===== src/rtl/crosswalk_controller.sv =====
// Pedestrian crosswalk controller for a two-way intersection.
// Latches button requests on the north and west channels and grants a walk
// phase when that channel's vehicle green rises. It drives the walk/stop lamps
// and holds the green while pedestrians cross. A sticky fault is raised if both
// greens are ever seen high together.
module crosswalk_controller #(
    parameter int WALK_TICKS  = 7,
    parameter int FLASH_TICKS = 5,
    parameter int CNT_W       = 8
) (
    input  logic clk_50_mhz,
    input  logic reset,
    input  logic tick,
    input  logic nrth_xwalk_sig,
    input  logic west_xwalk_sig,
    input  logic grn_nrth,
    input  logic grn_west,
    output logic walk_nrth,
    output logic stop_nrth,
    output logic walk_west,
    output logic stop_west,
    output logic hold_nrth,
    output logic hold_west,
    output logic pend_nrth,
    output logic pend_west,
    output logic fault
);

    typedef enum logic [1:0] {
        IDLE    = 2'd0,
        PENDING = 2'd1,
        WALK    = 2'd2,
        FLASH   = 2'd3
    } state_t;

    localparam logic [CNT_W-1:0] WALK_LOAD  = CNT_W'(WALK_TICKS);
    localparam logic [CNT_W-1:0] FLASH_LOAD = CNT_W'(FLASH_TICKS);
    localparam logic [CNT_W-1:0] CNT_ONE    = CNT_W'(1);

    // Channel index 0 is north, index 1 is west.
    state_t           state [2];
    logic [CNT_W-1:0] cnt   [2];
    logic [1:0]       btn_q;
    logic [1:0]       grn_q;
    logic [1:0]       rereq;
    logic [1:0]       flash_ph;
    logic [1:0]       walk;
    logic [1:0]       stop;
    logic [1:0]       hold;
    logic [1:0]       pend;
    logic             fault_q;

    logic [1:0] btn;
    logic [1:0] grn;
    logic [1:0] btn_rise;
    logic [1:0] grn_rise;
    logic       conflict;

    // Rising-edge detection against the registered copies; conflict uses the live greens.
    assign btn      = {west_xwalk_sig, nrth_xwalk_sig};
    assign grn      = {grn_west, grn_nrth};
    assign btn_rise = btn & ~btn_q;
    assign grn_rise = grn & ~grn_q;
    assign conflict = grn[0] & grn[1];

    // Edge registers, sticky fault and both channel FSMs with registered lamp outputs.
    // NOTE: every register in this block uses non-blocking assignment so each
    // channel reads the pre-edge values of state, counter and flags.
    always_ff @(posedge clk_50_mhz) begin
        if (reset) begin
            btn_q    <= '0;
            grn_q    <= '0;
            rereq    <= '0;
            flash_ph <= '0;
            walk     <= '0;
            stop     <= '1;
            hold     <= '0;
            pend     <= '0;
            fault_q  <= 1'b0;
            for (int i = 0; i < 2; i++) begin
                state[i] <= IDLE;
                cnt[i]   <= '0;
            end
        end else begin
            btn_q <= btn;
            grn_q <= grn;
            if (conflict) begin
                fault_q <= 1'b1;
            end

            for (int i = 0; i < 2; i++) begin
                if (conflict) begin
                    // Both greens high: force lamps safe, demote active crossings to
                    // pending and keep any request already latched.
                    walk[i]     <= 1'b0;
                    stop[i]     <= 1'b1;
                    hold[i]     <= 1'b0;
                    flash_ph[i] <= 1'b0;
                    rereq[i]    <= 1'b0;
                    cnt[i]      <= '0;
                    if (state[i] != IDLE || btn_rise[i]) begin
                        state[i] <= PENDING;
                        pend[i]  <= 1'b1;
                    end else begin
                        state[i] <= IDLE;
                        pend[i]  <= 1'b0;
                    end
                end else begin
                    case (state[i])
                        IDLE: begin
                            // A green rise in the same cycle is ignored; only the request latches.
                            if (btn_rise[i]) begin
                                state[i] <= PENDING;
                                pend[i]  <= 1'b1;
                            end
                        end

                        PENDING: begin
                            // Only a fresh green grants; a tick in this cycle is not counted.
                            if (grn_rise[i]) begin
                                state[i] <= WALK;
                                cnt[i]   <= WALK_LOAD;
                                walk[i]  <= 1'b1;
                                stop[i]  <= 1'b0;
                                hold[i]  <= 1'b1;
                                pend[i]  <= 1'b0;
                                rereq[i] <= 1'b0;
                            end
                        end

                        WALK, FLASH: begin
                            if (!grn[i]) begin
                                // Green lost early: abandon the crossing at once.
                                state[i]    <= (rereq[i] || btn_rise[i]) ? PENDING : IDLE;
                                pend[i]     <= rereq[i] || btn_rise[i];
                                walk[i]     <= 1'b0;
                                stop[i]     <= 1'b1;
                                hold[i]     <= 1'b0;
                                rereq[i]    <= 1'b0;
                                flash_ph[i] <= 1'b0;
                                cnt[i]      <= '0;
                            end else begin
                                if (btn_rise[i]) begin
                                    rereq[i] <= 1'b1;
                                end
                                if (tick) begin
                                    if (cnt[i] == CNT_ONE) begin
                                        if (state[i] == WALK) begin
                                            state[i]    <= FLASH;
                                            cnt[i]      <= FLASH_LOAD;
                                            flash_ph[i] <= 1'b1;
                                            walk[i]     <= 1'b0;
                                            stop[i]     <= 1'b1;
                                        end else begin
                                            // End of flash: release the green, re-pend if asked again.
                                            state[i]    <= (rereq[i] || btn_rise[i]) ? PENDING : IDLE;
                                            pend[i]     <= rereq[i] || btn_rise[i];
                                            rereq[i]    <= 1'b0;
                                            flash_ph[i] <= 1'b0;
                                            stop[i]     <= 1'b1;
                                            hold[i]     <= 1'b0;
                                            cnt[i]      <= '0;
                                        end
                                    end else begin
                                        cnt[i] <= cnt[i] - CNT_ONE;
                                        if (state[i] == FLASH) begin
                                            flash_ph[i] <= ~flash_ph[i];
                                            stop[i]     <= ~flash_ph[i];
                                        end
                                    end
                                end
                            end
                        end

                        default: begin
                            state[i] <= IDLE;
                        end
                    endcase
                end
            end
        end
    end

    assign walk_nrth = walk[0];
    assign stop_nrth = stop[0];
    assign hold_nrth = hold[0];
    assign pend_nrth = pend[0];
    assign walk_west = walk[1];
    assign stop_west = stop[1];
    assign hold_west = hold[1];
    assign pend_west = pend[1];
    assign fault     = fault_q;

endmodule


===== config.mk =====
export PLATFORM = ihp-sg13g2
export DESIGN_NAME = crosswalk_controller
export DESIGN_NICKNAME = d
export VERILOG_FILES = /design/src/rtl/crosswalk_controller.sv
export SDC_FILE = /design/constraint.sdc
export NUM_CORES = 1
export LEC_CHECK = 0
export BUFFER_PORTS_ARGS = -buffer_cell sg13g2_buf_1
export CAP_MARGIN = 5
export CORE_ASPECT_RATIO = 1.2
export CORE_MARGIN = 24
export CORE_UTILIZATION = 50
export DETAILED_ROUTE_END_ITERATION = 16
export HOLD_SLACK_MARGIN = 0.03
export PLACE_DENSITY = 0.81
export SETUP_SLACK_MARGIN = 0.5
export SKIP_LAST_GASP = 1
export SLEW_MARGIN = 0
export SYNTH_ARGS = -nofsm -noshare
export SYNTH_HDL_FRONTEND = slang
export SYNTH_SLANG_ARGS = --single-unit

===== constraint.sdc =====
create_clock -name clk_50_mhz -period 1.4 [get_ports clk_50_mhz]
set_input_delay 0.28 -clock clk_50_mhz [delete_from_list [all_inputs] [get_ports clk_50_mhz]]
set_output_delay 0.28 -clock clk_50_mhz [all_outputs]
set_load 0.005 [all_outputs]

===== ihp-sg13g2_excerpts/config.mk =====
# Some lines of ihp-sg13g2/config.mk
# A value set with ?= is a default, which the design's own settings replace.
export DONT_USE_CELLS += \
sg13g2_lgcp_1 \
sg13g2_sighold \
sg13g2_slgcp_1 \
sg13g2_dfrbp_2
export MIN_ROUTING_LAYER    ?= Metal2
export MAX_ROUTING_LAYER    ?= Metal5

===== ihp-sg13g2_excerpts/tech.lef =====
# Some lines of ihp-sg13g2/lef/sg13g2_tech.lef
LAYER Metal1
  TYPE ROUTING ;
  DIRECTION HORIZONTAL ;
  PITCH 0.42 ;
  WIDTH 0.16 ;
END Metal1
LAYER Metal2
  TYPE ROUTING ;
  DIRECTION VERTICAL ;
  PITCH 0.48 ;
  WIDTH 0.20 ;
END Metal2
LAYER Metal3
  TYPE ROUTING ;
  DIRECTION HORIZONTAL ;
  PITCH 0.42 ;
  WIDTH 0.20 ;
END Metal3
LAYER Metal4
  TYPE ROUTING ;
  DIRECTION VERTICAL ;
  PITCH 0.48 ;
  WIDTH 0.20 ;
END Metal4
LAYER Metal5
  TYPE ROUTING ;
  DIRECTION HORIZONTAL ;
  PITCH 0.42 ;
  WIDTH 0.20 ;
END Metal5
# Some lines of ihp-sg13g2/lef/sg13g2_stdcell.lef
SITE CoreSite
  CLASS CORE ;
  SIZE 0.48 BY 3.78 ;
END CoreSite

===== ihp-sg13g2_excerpts/setRC.tcl =====
# Some lines of ihp-sg13g2/setRC.tcl
# Resistance in kohm and capacitance in pF, per um of wire. Final timing uses extracted values instead.
set_layer_rc -layer Metal2 -resistance 2.53519E-03 -capacitance 1.69121E-04
set_layer_rc -layer Metal3 -resistance 1.54329E-03 -capacitance 1.82832E-04
set_layer_rc -layer Metal4 -resistance 6.31424E-04 -capacitance 1.66454E-04
set_layer_rc -layer Metal5 -resistance 6.84051E-04 -capacitance 8.57431E-05
set_wire_rc -signal -resistance 2.07259E-03 -capacitance 1.73072E-04
set_wire_rc -clock -resistance 2.48603E-03 -capacitance 1.44812E-04

===== ihp-sg13g2_excerpts/cells.lib =====
/* An excerpt, not the whole library; the values are those that the flow read. Cells: for some kinds
   of gate, the type with the most total area after synthesis (run 1). Some cells of the worst setup
   path after layout (run 1) are included. Some of that path's arcs have their delay table, with
   only the index points near the path's slews and loads. Where several tables fit an arc's edges,
   the slowest sets its delay; tables that set no delay on this path are left out. Further tables
   are examples, with their first few index points only. Everything else is left out. */
/* ihp-sg13g2/lib/sg13g2_stdcell_typ_1p20V_25C.lib */
library (sg13g2_stdcell_typ_1p20V_25C) {
  delay_model : table_lookup;
  capacitive_load_unit (1,pf);
  leakage_power_unit : "1pW";
  time_unit : "1ns";
  voltage_unit : "1V";
  nom_temperature : 25;
  nom_voltage : 1.2;
  operating_conditions (sg13g2_stdcell_typ_1p20V_25C) {
    process : 1;
    temperature : 25;
    voltage : 1.2;
  }
  lu_table_template (TIMING_DELAY_7x7ds1) {
    variable_1 : input_net_transition;
    variable_2 : total_output_net_capacitance;
  }
  power_lut_template (passive_POWER_7x1ds1) {
    variable_1 : input_transition_time;
  }
  cell (sg13g2_a22oi_1) {
    area : 10.8486;
    pin (Y) {
      direction : "output";
      function : "!((A1*A2)+(B1*B2))";
      timing () {
        related_pin : "B2";
        timing_sense : negative_unate;
        timing_type : combinational;
        when : "(A1 * !A2)";
        cell_rise (TIMING_DELAY_7x7ds1) {
          index_1 ("0.0186, 0.0966");
          index_2 ("0.001, 0.0234");
          values ( \
            "0.0488768, 0.181292", \
            "0.0767183, 0.216653" \
          );
        }
      }
    }
    pin (A1) {
      direction : "input";
      capacitance : 0.00310361;
      rise_capacitance : 0.00308057;
      fall_capacitance : 0.00312665;
    }
    pin (A2) {
      direction : "input";
      capacitance : 0.00309569;
      rise_capacitance : 0.00314706;
      fall_capacitance : 0.00304433;
    }
    pin (B1) {
      direction : "input";
      capacitance : 0.00303787;
      rise_capacitance : 0.00317505;
      fall_capacitance : 0.0029007;
    }
    pin (B2) {
      direction : "input";
      capacitance : 0.00301539;
      rise_capacitance : 0.00307879;
      fall_capacitance : 0.002952;
    }
  }
  cell (sg13g2_buf_2) {
    area : 9.072;
    pin (X) {
      direction : "output";
      function : "A";
      timing () {
        related_pin : "A";
        timing_sense : positive_unate;
        timing_type : combinational;
        cell_rise (TIMING_DELAY_7x7ds1) {
          index_1 ("0.0186, 0.0966, 0.174");
          index_2 ("0.001, 0.0468");
          values ( \
            "0.0560683, 0.126202", \
            "0.0935084, 0.164723", \
            "0.117733, 0.190429" \
          );
        }
      }
    }
    pin (A) {
      direction : "input";
      capacitance : 0.00261926;
      rise_capacitance : 0.002663;
      fall_capacitance : 0.00257552;
    }
  }
  cell (sg13g2_dfrbpq_1) {
    area : 48.9888;
    cell_leakage_power : 510.516;
    pin (Q) {
      direction : "output";
      function : "IQ";
    }
    pin (CLK) {
      direction : "input";
      capacitance : 0.00276968;
      rise_capacitance : 0.00296935;
      fall_capacitance : 0.00253673;
      internal_power () {
        rise_power (passive_POWER_7x1ds1) {
          index_1 ("0.0186, 0.0966, 0.174");
          values ( \
            "0.0110468, 0.0106605, 0.0106869" \
          );
        }
      }
    }
    pin (D) {
      direction : "input";
      capacitance : 0.00141962;
      rise_capacitance : 0.00140953;
      fall_capacitance : 0.00142972;
    }
    pin (RESET_B) {
      direction : "input";
      capacitance : 0.00508666;
      rise_capacitance : 0.00509659;
      fall_capacitance : 0.00507838;
    }
    ff (IQ,IQN) {
      clear : "RESET_B'";
      clocked_on : "CLK";
      next_state : "D";
    }
  }
  cell (sg13g2_dfrbpq_2) {
    area : 50.8032;
    pin (Q) {
      direction : "output";
      function : "IQ";
      timing () {
        related_pin : "CLK";
        timing_sense : non_unate;
        timing_type : rising_edge;
        cell_fall (TIMING_DELAY_7x7ds1) {
          index_1 ("0.0186, 0.0966");
          index_2 ("0.001, 0.0468");
          values ( \
            "0.166796, 0.229169", \
            "0.204373, 0.266674" \
          );
        }
      }
    }
    pin (CLK) {
      direction : "input";
      capacitance : 0.00277906;
      rise_capacitance : 0.00297907;
      fall_capacitance : 0.00254571;
    }
    pin (D) {
      direction : "input";
      capacitance : 0.00142328;
      rise_capacitance : 0.00141333;
      fall_capacitance : 0.00143324;
    }
    pin (RESET_B) {
      direction : "input";
      capacitance : 0.00513072;
      rise_capacitance : 0.00514108;
      fall_capacitance : 0.00512209;
    }
    ff (IQ,IQN) {
      clear : "RESET_B'";
      clocked_on : "CLK";
      next_state : "D";
    }
  }
  cell (sg13g2_nor2_1) {
    area : 7.2576;
    cell_leakage_power : 82.9235;
    pin (Y) {
      direction : "output";
      function : "!(A+B)";
    }
    pin (A) {
      direction : "input";
      capacitance : 0.00304068;
      rise_capacitance : 0.00301218;
      fall_capacitance : 0.00306918;
    }
    pin (B) {
      direction : "input";
      capacitance : 0.00291906;
      rise_capacitance : 0.00299277;
      fall_capacitance : 0.00284534;
    }
  }
  cell (sg13g2_nor4_2) {
    area : 21.7728;
    pin (Y) {
      direction : "output";
      function : "!(A+B+C+D)";
      timing () {
        related_pin : "D";
        timing_sense : negative_unate;
        timing_type : combinational;
        cell_rise (TIMING_DELAY_7x7ds1) {
          index_1 ("0.0186, 0.0966, 0.174");
          index_2 ("0.001, 0.0468");
          values ( \
            "0.0622659, 0.339914", \
            "0.0865372, 0.365531", \
            "0.10441, 0.392836" \
          );
        }
      }
    }
    pin (A) {
      direction : "input";
      capacitance : 0.00575888;
      rise_capacitance : 0.00569235;
      fall_capacitance : 0.0058254;
    }
    pin (B) {
      direction : "input";
      capacitance : 0.00571716;
      rise_capacitance : 0.00569981;
      fall_capacitance : 0.0057345;
    }
    pin (C) {
      direction : "input";
      capacitance : 0.00567206;
      rise_capacitance : 0.00570015;
      fall_capacitance : 0.00564397;
    }
    pin (D) {
      direction : "input";
      capacitance : 0.00553397;
      rise_capacitance : 0.00571868;
      fall_capacitance : 0.00534926;
    }
  }
  cell (sg13g2_o21ai_1) {
    area : 9.072;
    cell_leakage_power : 126.64;
    pin (Y) {
      direction : "output";
      function : "!((A1+A2)*B1)";
      timing () {
        related_pin : "B1";
        timing_sense : negative_unate;
        timing_type : combinational;
        when : "(!A1 * A2)";
        cell_fall (TIMING_DELAY_7x7ds1) {
          index_1 ("0.0186, 0.0966, 0.174");
          index_2 ("0.001, 0.0234");
          values ( \
            "0.0305325, 0.125421", \
            "0.0513187, 0.164905", \
            "0.0623565, 0.198658" \
          );
        }
      }
    }
    pin (A1) {
      direction : "input";
      capacitance : 0.00337155;
      rise_capacitance : 0.00346418;
      fall_capacitance : 0.00327892;
    }
    pin (A2) {
      direction : "input";
      capacitance : 0.0033406;
      rise_capacitance : 0.00352754;
      fall_capacitance : 0.00315366;
    }
    pin (B1) {
      direction : "input";
      capacitance : 0.00320963;
      rise_capacitance : 0.00329962;
      fall_capacitance : 0.00311964;
    }
  }
  cell (sg13g2_or4_1) {
    area : 14.5152;
    pin (X) {
      direction : "output";
      function : "(A+B+C+D)";
      timing () {
        related_pin : "A";
        timing_sense : positive_unate;
        timing_type : combinational;
        cell_fall (TIMING_DELAY_7x7ds1) {
          index_1 ("0.0186, 0.0966");
          index_2 ("0.001, 0.0234, 0.039");
          values ( \
            "0.186325, 0.273292, 0.314355", \
            "0.21251, 0.299456, 0.341238" \
          );
        }
      }
    }
    pin (A) {
      direction : "input";
      capacitance : 0.00258785;
      rise_capacitance : 0.00260102;
      fall_capacitance : 0.00257468;
    }
    pin (B) {
      direction : "input";
      capacitance : 0.00249715;
      rise_capacitance : 0.00253225;
      fall_capacitance : 0.00246206;
    }
    pin (C) {
      direction : "input";
      capacitance : 0.00246439;
      rise_capacitance : 0.00251537;
      fall_capacitance : 0.00241342;
    }
    pin (D) {
      direction : "input";
      capacitance : 0.00238229;
      rise_capacitance : 0.00248657;
      fall_capacitance : 0.00227801;
    }
  }
}

# Word level (Yosys, flattened, before mapping)
# Memories as Yosys holds them, arrays and structs flattened.
# Cells that the tools add are included.
[classes] add_sub_neg=2 n_mul=0 div=0 order_cmp=0 eq_ne=34 shift=0 mux=191 bitwise_logic=33 n_reduce_logical=25
[ops] cell="1-bit 2-to-1 mux" count=155
[ops] cell="8-bit 2-to-1 mux" count=12
[ops] cell="3-bit inequality test (second input constant)" count=12
[ops] cell="4-bit inequality test (second input constant)" count=8
[ops] cell="5-bit AND reduction" count=6
[ops] cell="2-bit 2-to-1 mux" count=14
[ops] cell="1-bit bitwise OR" count=26
[ops] cell="8-bit by 1-bit equality test with 1-bit output (second input constant)" count=2
[ops] cell="1-bit case mux with 2 select lines" count=8
[ops] cell="8-bit by 1-bit subtractor with 8-bit output (second input constant)" count=2
[ops] cell="2-bit equality test (second input constant)" count=4
[ops] cell="2-bit inequality test (second input constant)" count=4
[ops] cell="4-bit AND reduction" count=2
[ops] cell="2-bit nonzero test" count=4
[ops] cell="3-bit by 1-bit inequality test with 1-bit output (second input constant)" count=2
[ops] cell="1-bit case mux with 3 select lines" count=2
[ops] cell="3-bit AND reduction" count=2
[ops] cell="2-bit OR reduction" count=3
[ops] cell="2-bit bitwise AND" count=2
[ops] cell="2-bit by 1-bit equality test with 1-bit output (second input constant)" count=2
[ops] cell="2-bit zero test" count=2
[ops] cell="1-bit logical OR" count=4
[ops] cell="2-bit NOT" count=2
[ops] cell="2-bit AND reduction" count=2
[ops] cell="other kinds (2)" count=3
[totals] regBits=17 latch_bits=0 ram_bits=20 rom_bits=0 input_bits=7 elab_cells=302 memories=2
[memory_table] memory="cnt" words=2 word_bits=8 read_ports=2 rd_ports_with_merged_regs=0 wr=2 line_no="42" rtl="logic [CNT_W-1:0] cnt [2];"
[memory_table] memory="state" words=2 word_bits=2 read_ports=2 rd_ports_with_merged_regs=0 wr=2 line_no="41" rtl="state_t state [2];"

# Logic depth before layout (Yosys ltp)
# Gate-level depths: netlist (run 1).
[depth] depth_word=14 mapped_depth=8 depth_no_buf=6

# Worst setup path before layout (run 1)
# No wires, ideal clock.
[synth_timing] path_kind="flip-flop to flip-flop" from="memory cnt[1][3]" to="register pend[1]" setup_ps=139 arrival_ps=1203 required_time_ps=1261 slack_ps=58 stages_incl_launch_ff=8 path_buffers=1 period_less_slack_ps=1342 path_cell_list="dfrbpq_1 > or4_1 > nor4_2 > buf_8 > nand3_1 > a21oi_2 > mux2_1 > a221oi_1"
[synth_lines] item="from (decl)" line_no="42"
[synth_lines] item="to (signal, indexed assignment)" line_no="135" rtl="pend[i] <= rereq[i] || btn_rise[i];"
[synth_lines] item="to (signal, indexed assignment)" line_no="157" rtl="pend[i] <= rereq[i] || btn_rise[i];"
[synth_lines] item="to (decl)" line_no="50" rtl="logic [1:0] pend;"

# Cells and area after synthesis (run 1), for the excerpt's cell types
[synth_cells_by_type] cell_type="dfrbpq_1" count=37 total_area_um2=1812.6
[synth_cells_by_type] cell_type="o21ai_1" count=31 total_area_um2=281.2
[synth_cells_by_type] cell_type="nor2_1" count=32 total_area_um2=232.2
[synth_cells_by_type] cell_type="a22oi_1" count=6 total_area_um2=65.1
[synth_cells_by_type] cell_type="buf_2" count=5 total_area_um2=45.4
[synth_cells_by_type] cell_type="nor4_2" count=2 total_area_um2=43.5
[synth_cells_by_type] cell_type="or4_1" count=1 total_area_um2=14.5
[synth_cells_by_type] cell_type="other types (28)" count=143 total_area_um2=1422.5
[synth_cells_by_type] cell_type="all cells" count=257 total_area_um2=3917.1

# Cell delays on the worst setup path of the routed design (run 1)
# Loads are pin plus wire capacitance. Wire resistance can move a delay away from a plain table lookup.
[layout_launch] path_kind="flip-flop to flip-flop" launch_clock_arrival_ns=0.2228
[layout_path_arcs] cell_type="dfrbpq_2" arc="CLK->Q" edges="rise->fall" wire_delay_in_ns=0.0000 input_transition_ns=0.0414 output_load_pF=0.0108 cell_delay_ns=0.1910
[layout_path_arcs] cell_type="or4_1" arc="A->X" edges="fall->fall" wire_delay_in_ns=0.0002 input_transition_ns=0.0301 output_load_pF=0.0109 cell_delay_ns=0.2286
[layout_path_arcs] cell_type="nor4_2" arc="D->Y" edges="fall->rise" wire_delay_in_ns=0.0001 input_transition_ns=0.0659 output_load_pF=0.0108 cell_delay_ns=0.1363
[layout_path_arcs] cell_type="buf_2" arc="A->X" edges="rise->rise" wire_delay_in_ns=0.0002 input_transition_ns=0.1498 output_load_pF=0.0176 cell_delay_ns=0.1363
[layout_path_arcs] cell_type="buf_2" arc="A->X" edges="rise->rise" wire_delay_in_ns=0.0001 input_transition_ns=0.0501 output_load_pF=0.0102 cell_delay_ns=0.0854
[layout_path_arcs] cell_type="buf_8" arc="A->X" edges="rise->rise" wire_delay_in_ns=0.0001 input_transition_ns=0.0329 output_load_pF=0.0389 cell_delay_ns=0.0776
[layout_path_arcs] cell_type="buf_8" arc="A->X" edges="rise->rise" wire_delay_in_ns=0.0002 input_transition_ns=0.0321 output_load_pF=0.0077 cell_delay_ns=0.0651
[layout_path_arcs] cell_type="nor2_2" arc="A->Y" edges="rise->fall" wire_delay_in_ns=0.0001 input_transition_ns=0.0182 output_load_pF=0.0194 cell_delay_ns=0.0456
[layout_path_arcs] cell_type="a22oi_1" arc="B2->Y" edges="fall->rise" wire_delay_in_ns=0.0004 input_transition_ns=0.0550 output_load_pF=0.0104 cell_delay_ns=0.1190
[layout_path_arcs] cell_type="o21ai_1" arc="B1->Y" edges="rise->fall" wire_delay_in_ns=0.0002 input_transition_ns=0.1270 output_load_pF=0.0022 cell_delay_ns=0.0620
[layout_capture] arrival_ns=1.3713 required_time_ns=1.5018 slack_ns=0.1306

==> results of run 1 <==
## metal layers
layer   vias up  global-route usage, %  wire [µm]
Metal3       85                  7.638       2851
Metal4        0                 0.2174        451
Metal1     1092                      -          -
Metal5        -                      0          0
Metal2      901                  14.81       3944
## cell type report
type                            instances  share of cell area (%)
Clock inverter                          3                  0.3304
Clock buffer                           13                   3.231
Multi-Input combinational cell        196                   40.60
Tie cell                               37                   5.433
Inverter                               12                   1.689
Timing Repair Buffer                   67                   11.78
Sequential cell                        37                   36.93
## cells in the mapped netlist
master	instances
nor4_1	4
o21ai_1	31
mux2_1	3
dfrbpq_1	37
nor4_2	2
a21o_1	6
nand4_1	4
a21oi_2	2
nor3_1	12
nand2b_1	14
or4_1	1
or2_1	3
a221oi_1	4
buf_4	1
and2_1	5
xor2_1	1
xnor2_1	5
nand3b_1	2
inv_1	11
nand2_1	19
buf_8	3
a22oi_1	6
tiehi	1
a21oi_1	18
nand3_1	6
buf_2	5
nor3_2	1
nor2b_1	10
nor2_1	32
nand2_2	1
or3_1	2
and3_1	1
buf_1	2
inv_2	1
nor2_2	1
## logic make-up (layout without fill, tap and decap cells)
kind of cell | count (synthesis) | count (layout) | synth area share [%]
compound gates | 67 | 67 | 17.18
xor+xnor | 6 | 6 | 2.223
other cells | 1 | 37 | 0.1853
buf+inv | 23 | 95 | 5.419
simple gates | 120 | 120 | 27.33
mux | 3 | 3 | 1.390
flops | 37 | 37 | 46.27
## state kept, by name (all words and copies together), names as in the netlist
name and flops:
rereq 2, btn_q 2, flash_ph 2, cnt 16
state 4, stop 2, pend 2, fault 1
grn_q 2, hold 2, walk 2
## power by group through the flow
| stage | clock network [mW] | registers (mW) | logic [mW] |
|---|---|---|---|
| floorplan | 0 | 1.57 | 0.285 |
| detailed placement | 0 | 1.59 | 0.334 |
| CTS | 0.543 | 1.57 | 0.394 |
| global route | 0.591 | 1.58 | 0.472 |
| finish | 0.527 | 1.58 | 0.423 |
| global placement | 0 | 1.59 | 0.331 |
## how the worst max path moves through the flow
stage                         start           to  cells after the start
after floorplan           cnt[1][5]      pend[1]                      7
after global placement     grn_nrth    cnt[0][5]                      7
after detailed placement   grn_nrth  state[1][0]                      8
after CTS                 cnt[1][5]      pend[1]                      6
after global routing      cnt[1][5]    cnt[1][1]                      9
final                     cnt[1][5]    cnt[1][1]                      9
## through the flow
stage / area (µm²) / utilization [%]
global route: 4942 / 64.86
global placement: 4409 / 57.86
finish: 4942 / 64.86
floorplan: 4298 / -
CTS: 4870 / 63.90
detailed placement: 4409 / 57.86
## cell usage in the layout (no fill, tap or decap), drive strengths merged
cell type	Yosys	routed
a21o	6	6
a21oi	20	20
a221oi	4	4
a22oi	6	6
and2	5	5
and3	1	1
buf	11	80
dfrbpq	37	37
inv	12	15
mux2	3	3
nand2	20	20
nand2b	14	14
nand3	6	6
nand3b	2	2
nand4	4	4
nor2	33	33
nor2b	10	10
nor3	13	13
nor4	6	6
o21ai	31	31
or2	3	3
or3	2	2
or4	1	1
tiehi	1	37
xnor2	5	5
xor2	1	1
## repair_timing
action	in CTS	in global routing
resized for setup	23	10
setup endpoints to repair	32	32
pin swaps	10	11
gates cloned	0	0
setup buffers	22	3
==> run_results.csv, run 1 <==
group,metric,value,unit
clock_network,clk_pin_slew_worst_paths,0.05,ns
hold_path,hold_end,"btn_q[1]",
synthesis,synth.area.top_cells,"dfrbpq_1 46%, o21ai_1 7.2%, nor2_1 5.9%",
worst_setup_path,r2r_end,"cnt[1][1]",
synthesis,synthCells,257,
finish,area_growth,26.17,%
power,vdd_ir_drop_max,6134,µV
worst_setup_path,cp_max_fo,7,
worst_setup_path,cp_top_family,"simple AND/OR/NAND/NOR gates",
worst_setup_path,end_kind,"flip-flop",
route,dr.pass1.iters,4,
clock_network,cts_inserted_buffers,9,
floorplanning,num_rows,25,
timing,hold_viol,0,
power,leakage,196.5,nW
worst_setup_path,r2r_slack,0.13,ns
route,wl_per_cell,19.86,µm
global_routing,grt_usage,5.491,%
finish,fillerInstances,377,
finish,fin_cells,365,
timing,timing.final.ws_setup,0.1306,ns
finish,nNetsFinal,367,
route,wl,7.248,mm
clock_network,clk_latency,0.23,ns
global_routing,grt-ovfl-total,0,
floorplanning,die-area,18670,µm²
timing,rsz0062_at_grt,"yes",
floorplanning,dieWidth,128.8,µm
hold_path,min_path_type,"in -> reg",
synthesis,synth.top_cell.area_share,46.27,%
floorplanning,tap-cell-count,0,
hold_path,worstHoldStart,"west_xwalk_sig",
outcome,status,"completed",
synthesis,ys_ff_latch,37,
synthesis,yosys.cell_types.count,35,
synthesis,seq_area_frac_synth,46.27,%
worst_setup_path,r2r_start,"cnt[1][5]",
worst_setup_path,max_stage_delay,0.23,ns
clock_network,cts_max_path_buffers,2,
power,totalPowerFinal,2.526,mW
floorplanning,start_util,51.40,%
worst_setup_path,path_buf_inv,4,
floorplanning,core,7620,µm²
worst_setup_path,cp.required,1.50,ns
power,p_per_area,511.0,nW/µm²
placement,dp_hpwl,5.121,mm
floorplanning,die_h,145.0,µm
power,comb_power_share,16.8,%
floorplanning,num_io_pins,16,
timing,setup_viol,0,
timing,skew,0.009290,ns
power,p_seq_share,62.4,%
clock_network,hold_buffers,0,
route,drt_iter0_markers,222,
synthesis,synthesis.area,3917,µm²
timing,slew_violations,0,
route,drcViolationCount,0,
timing,slew_headroom,90.24,%
finish,ff_latch_area,1825,µm²
worst_setup_path,worstPathArrival,1.37,ns
global_routing,grt_pass1_wl,11.62,mm
clock_network,cts_num_sinks,37,
route,viasPerCell,5.693,
hold_path,hold_depth,2,
finish,antenna_cells,0,
timing,drv_fanout,0,
placement,place_ws,0.01397,ns
synthesis,syn_area_per_cell,15.24,µm²
worst_setup_path,path_class,"reg -> reg",
worst_setup_path,critPathSlowestCell,"or4_1",
power,power.switching,0.5252,mW
job,max_cap_violations,0,
global_routing,grt_max_degree,9,
power,power.internal,2.000,mW
worst_setup_path,cp-start-kind,"flip-flop",
synthesis,synth_top_cell_by_area,"dfrbpq_1",
timing,hold_slack,0.2151,ns
clock_network,htreeDepth,3,
worst_setup_path,path_cells,"or4_1 -> nor4_2 -> buf_2 -> buf_2 -> buf_8 -> buf_8 -> nor2_2 -> a22oi_1 -> o21ai_1",
finish,layout-drive-gt1-share,16.99,%
worst_setup_path,reg2reg_depth,9,
finish,multi_input_area,2007,µm²
global_routing,grt_pass1_vias,2001,
clock_network,cts_tree,"done",
route,via_count,2078,
placement,place_congestion,0.4634,
synthesis,yosysWarningCount,1,
placement,placed_cells,324,
timing,post-route-period-util,90.67,%
global_routing,antenna_found_initial,0,
clock_network,root_buffer,"buf_4",
timing,tns,0,ns
timing,fmax,787.8,MHz
route,postRouteAntennaNets,0,
timing,finalCriticalPeriod,1.269,ns
power,clkPwrFrac,20.9,%
placement,numPortBuffers,15,
timing,worstMarginPinSlew,0.2446,ns
power,switching_share,20.79,%
Power figures use the tool's default switching activity.
==> run 2, diff against run 1 <==
--- a/config.mk
+++ b/config.mk
@@ -9,10 +9,10 @@
 export CAP_MARGIN = 5
 export CORE_ASPECT_RATIO = 1.2
 export CORE_MARGIN = 24
-export CORE_UTILIZATION = 50
+export CORE_UTILIZATION = 42
 export DETAILED_ROUTE_END_ITERATION = 16
 export HOLD_SLACK_MARGIN = 0.03
-export PLACE_DENSITY = 0.81
+export PLACE_DENSITY = 0.71
 export SETUP_SLACK_MARGIN = 0.5
 export SKIP_LAST_GASP = 1
 export SLEW_MARGIN = 0
==> run_results.csv, run 2 (synthesis results as in run 1) <==
group,metric,value,unit
power,p_seq_share,62.7,%
finish,largest_reg_flops,16,
hold_path,worstHoldStart,"west_xwalk_sig",
worst_setup_path,cp.required,1.49,ns
timing,tns,0,ns
finish,layout-drive-gt1-share,21.73,%
worst_setup_path,reg2reg_depth,6,
hold_path,min_path_type,"in -> reg",
route,wl,7.611,mm
power,switching_share,21.00,%
hold_path,hold_depth,2,
worst_setup_path,critPathSlowestCell,"or4_1",
worst_setup_path,worstPathArrival,1.34,ns
job,max_cap_violations,0,
timing,skew,0.007019,ns
power,clkPwrFrac,19.5,%
finish,area_growth,31.63,%
finish,final_cell_mix,"67 x buf_1, 37 x tiehi, 31 x o21ai_1, 26 x dfrbpq_1, 22 x nor2_1",
worst_setup_path,cp_max_fo,2,
finish,layout_commonest_cell,"buf_1",
route,viasPerCell,5.589,
finish,multi_input_area,2067,µm²
timing,slew_headroom,91.71,%
floorplanning,start_util,43.70,%
floorplanning,core,8965,µm²
timing,slew_violations,0,
worst_setup_path,r2r_start,"cnt[1][5]",
floorplanning,dieWidth,136.2,µm
power,comb_power_share,17.8,%
global_routing,antenna_found_initial,0,
floorplanning,die_h,153.8,µm
timing,rsz0062_at_grt,"yes",
clock_network,root_buffer,"buf_4",
worst_setup_path,end_kind,"flip-flop",
timing,fmax,799.5,MHz
timing,finalCriticalPeriod,1.251,ns
power,power.internal,1.985,mW
finish,regMostFlops,"cnt",
clock_network,clk_latency,0.23,ns
floorplanning,num_io_pins,16,
clock_network,cts_tree,"done",
power,power.switching,0.5274,mW
route,postRouteAntennaNets,0,
worst_setup_path,path_class,"reg -> reg",
finish,reg_top3,"cnt (16), state (4)",
clock_network,cts_inserted_buffers,9,
clock_network,htreeDepth,3,
power,p_per_area,487.2,nW/µm²
route,drcViolationCount,0,
power,vdd_ir_drop_max,4439,µV
route,via_count,2135,
finish,fillerInstances,505,
finish,antenna_cells,0,
timing,worstMarginPinSlew,0.2080,ns
placement,placed_cells,329,
timing,setup_viol,0,
worst_setup_path,max_stage_delay,0.23,ns
placement,place_congestion,0.4594,
placement,dp_hpwl,5.304,mm
clock_network,clk_pin_slew_worst_paths,0.04,ns
power,totalPowerFinal,2.512,mW
floorplanning,die-area,20940,µm²
clock_network,cts_num_sinks,37,
route,wl_per_cell,19.92,µm
global_routing,grt-ovfl-total,0,
outcome,status,"completed",
finish,ff_latch_area,1833,µm²
worst_setup_path,cp-start-kind,"flip-flop",
timing,post-route-period-util,89.35,%
finish,nNetsFinal,388,
timing,hold_viol,0,
worst_setup_path,r2r_slack,0.15,ns
hold_path,hold_end,"btn_q[1]",
placement,numPortBuffers,15,
global_routing,grt_max_degree,9,
clock_network,cts_max_path_buffers,2,
worst_setup_path,r2r_end,"pend[1]",
finish,fin_cells,382,
global_routing,grt_usage,5.185,%
floorplanning,num_rows,27,
floorplanning,tap-cell-count,0,
clock_network,hold_buffers,0,
worst_setup_path,path_cells,"or4_1 -> nor4_2 -> nand3_1 -> a21oi_2 -> mux2_1 -> a221oi_1",
route,drt_iter0_markers,200,
global_routing,grt_pass1_wl,12.26,mm
power,leakage,262.4,nW
global_routing,grt_pass1_vias,2100,
route,dr.pass1.iters,4,
timing,drv_fanout,0,
## run 2: cell types whose count changed in the layout (fill, tap and decap cells not counted), sizes merged
cell  before  now
buf       80   97
## run 2: metrics by stage
step / hold WS, ns / setup slack [ns] / util [%] / cell area [µm²]
after global placement: 0.2804 / 0.05186 / 49.59 / 4445
final: 0.2296 / 0.1492 / 57.52 / 5157
after CTS: 0.2216 / 0.1287 / 54.97 / 4928
after detailed placement: 0.2915 / 0.001880 / 49.59 / 4445
after global routing: 0.2147 / 0.06861 / 57.52 / 5157
after floorplan: 0.2771 / 0.1490 / - / 4298
## run 2: worst max-delay path by stage
stage / start / to / slack [ns] / cells after the start
final: cnt[1][5] / pend[1] / 0.15 / 6
after global routing: cnt[1][5] / pend[1] / 0.07 / 6
after CTS: cnt[1][5] / pend[1] / 0.13 / 6
after detailed placement: grn_west / state[1][1] / 0.002 / 8
after global placement: grn_west / state[1][1] / 0.05 / 8
after floorplan: cnt[1][5] / pend[1] / 0.15 / 7
## run 2: critical path, delay by kind of cell (launching register included)
kind	cells	cell delay (ns)
simple gates	3	0.49
mux	1	0.19
compound gates	2	0.26
flops	1	0.18
## run 2: routing by layer
layer   wire length (µm)  part of all wire (%)  global-route usage (%)
Metal2              4370                    57                   14.15
Metal5                 0                     0                       0
Metal3              2873                    38                   7.273
Metal4               367                   4.8                       0
## run 2: area by class of cell
class	instances	area share, %
multi-input cells	196	40.08
flip-flops and latches	37	35.54
repair buffers	88	14.71
tie cells	37	5.208
clock buffers	9	2.533
inverters	12	1.619
clock inverters	3	0.3167
## run 2: power by group through the flow
stage / logic (mW) / registers [mW] / clock network [mW]
4_1_cts: 0.404 / 1.57 / 0.507
5_1_grt: 0.494 / 1.58 / 0.546
3_3_place_gp: 0.334 / 1.59 / 0
2_1_floorplan: 0.285 / 1.57 / 0
6_report: 0.446 / 1.58 / 0.490
3_5_place_dp: 0.340 / 1.59 / 0
## run 2: timing repair
| action | in CTS | in global routing |
|---|---|---|
| cloned | 0 | 0 |
| setup buffers | 25 | 16 |
| pin swaps | 29 | 21 |
| resized for setup | 31 | 22 |
| setup endpoints to repair | 32 | 32 |
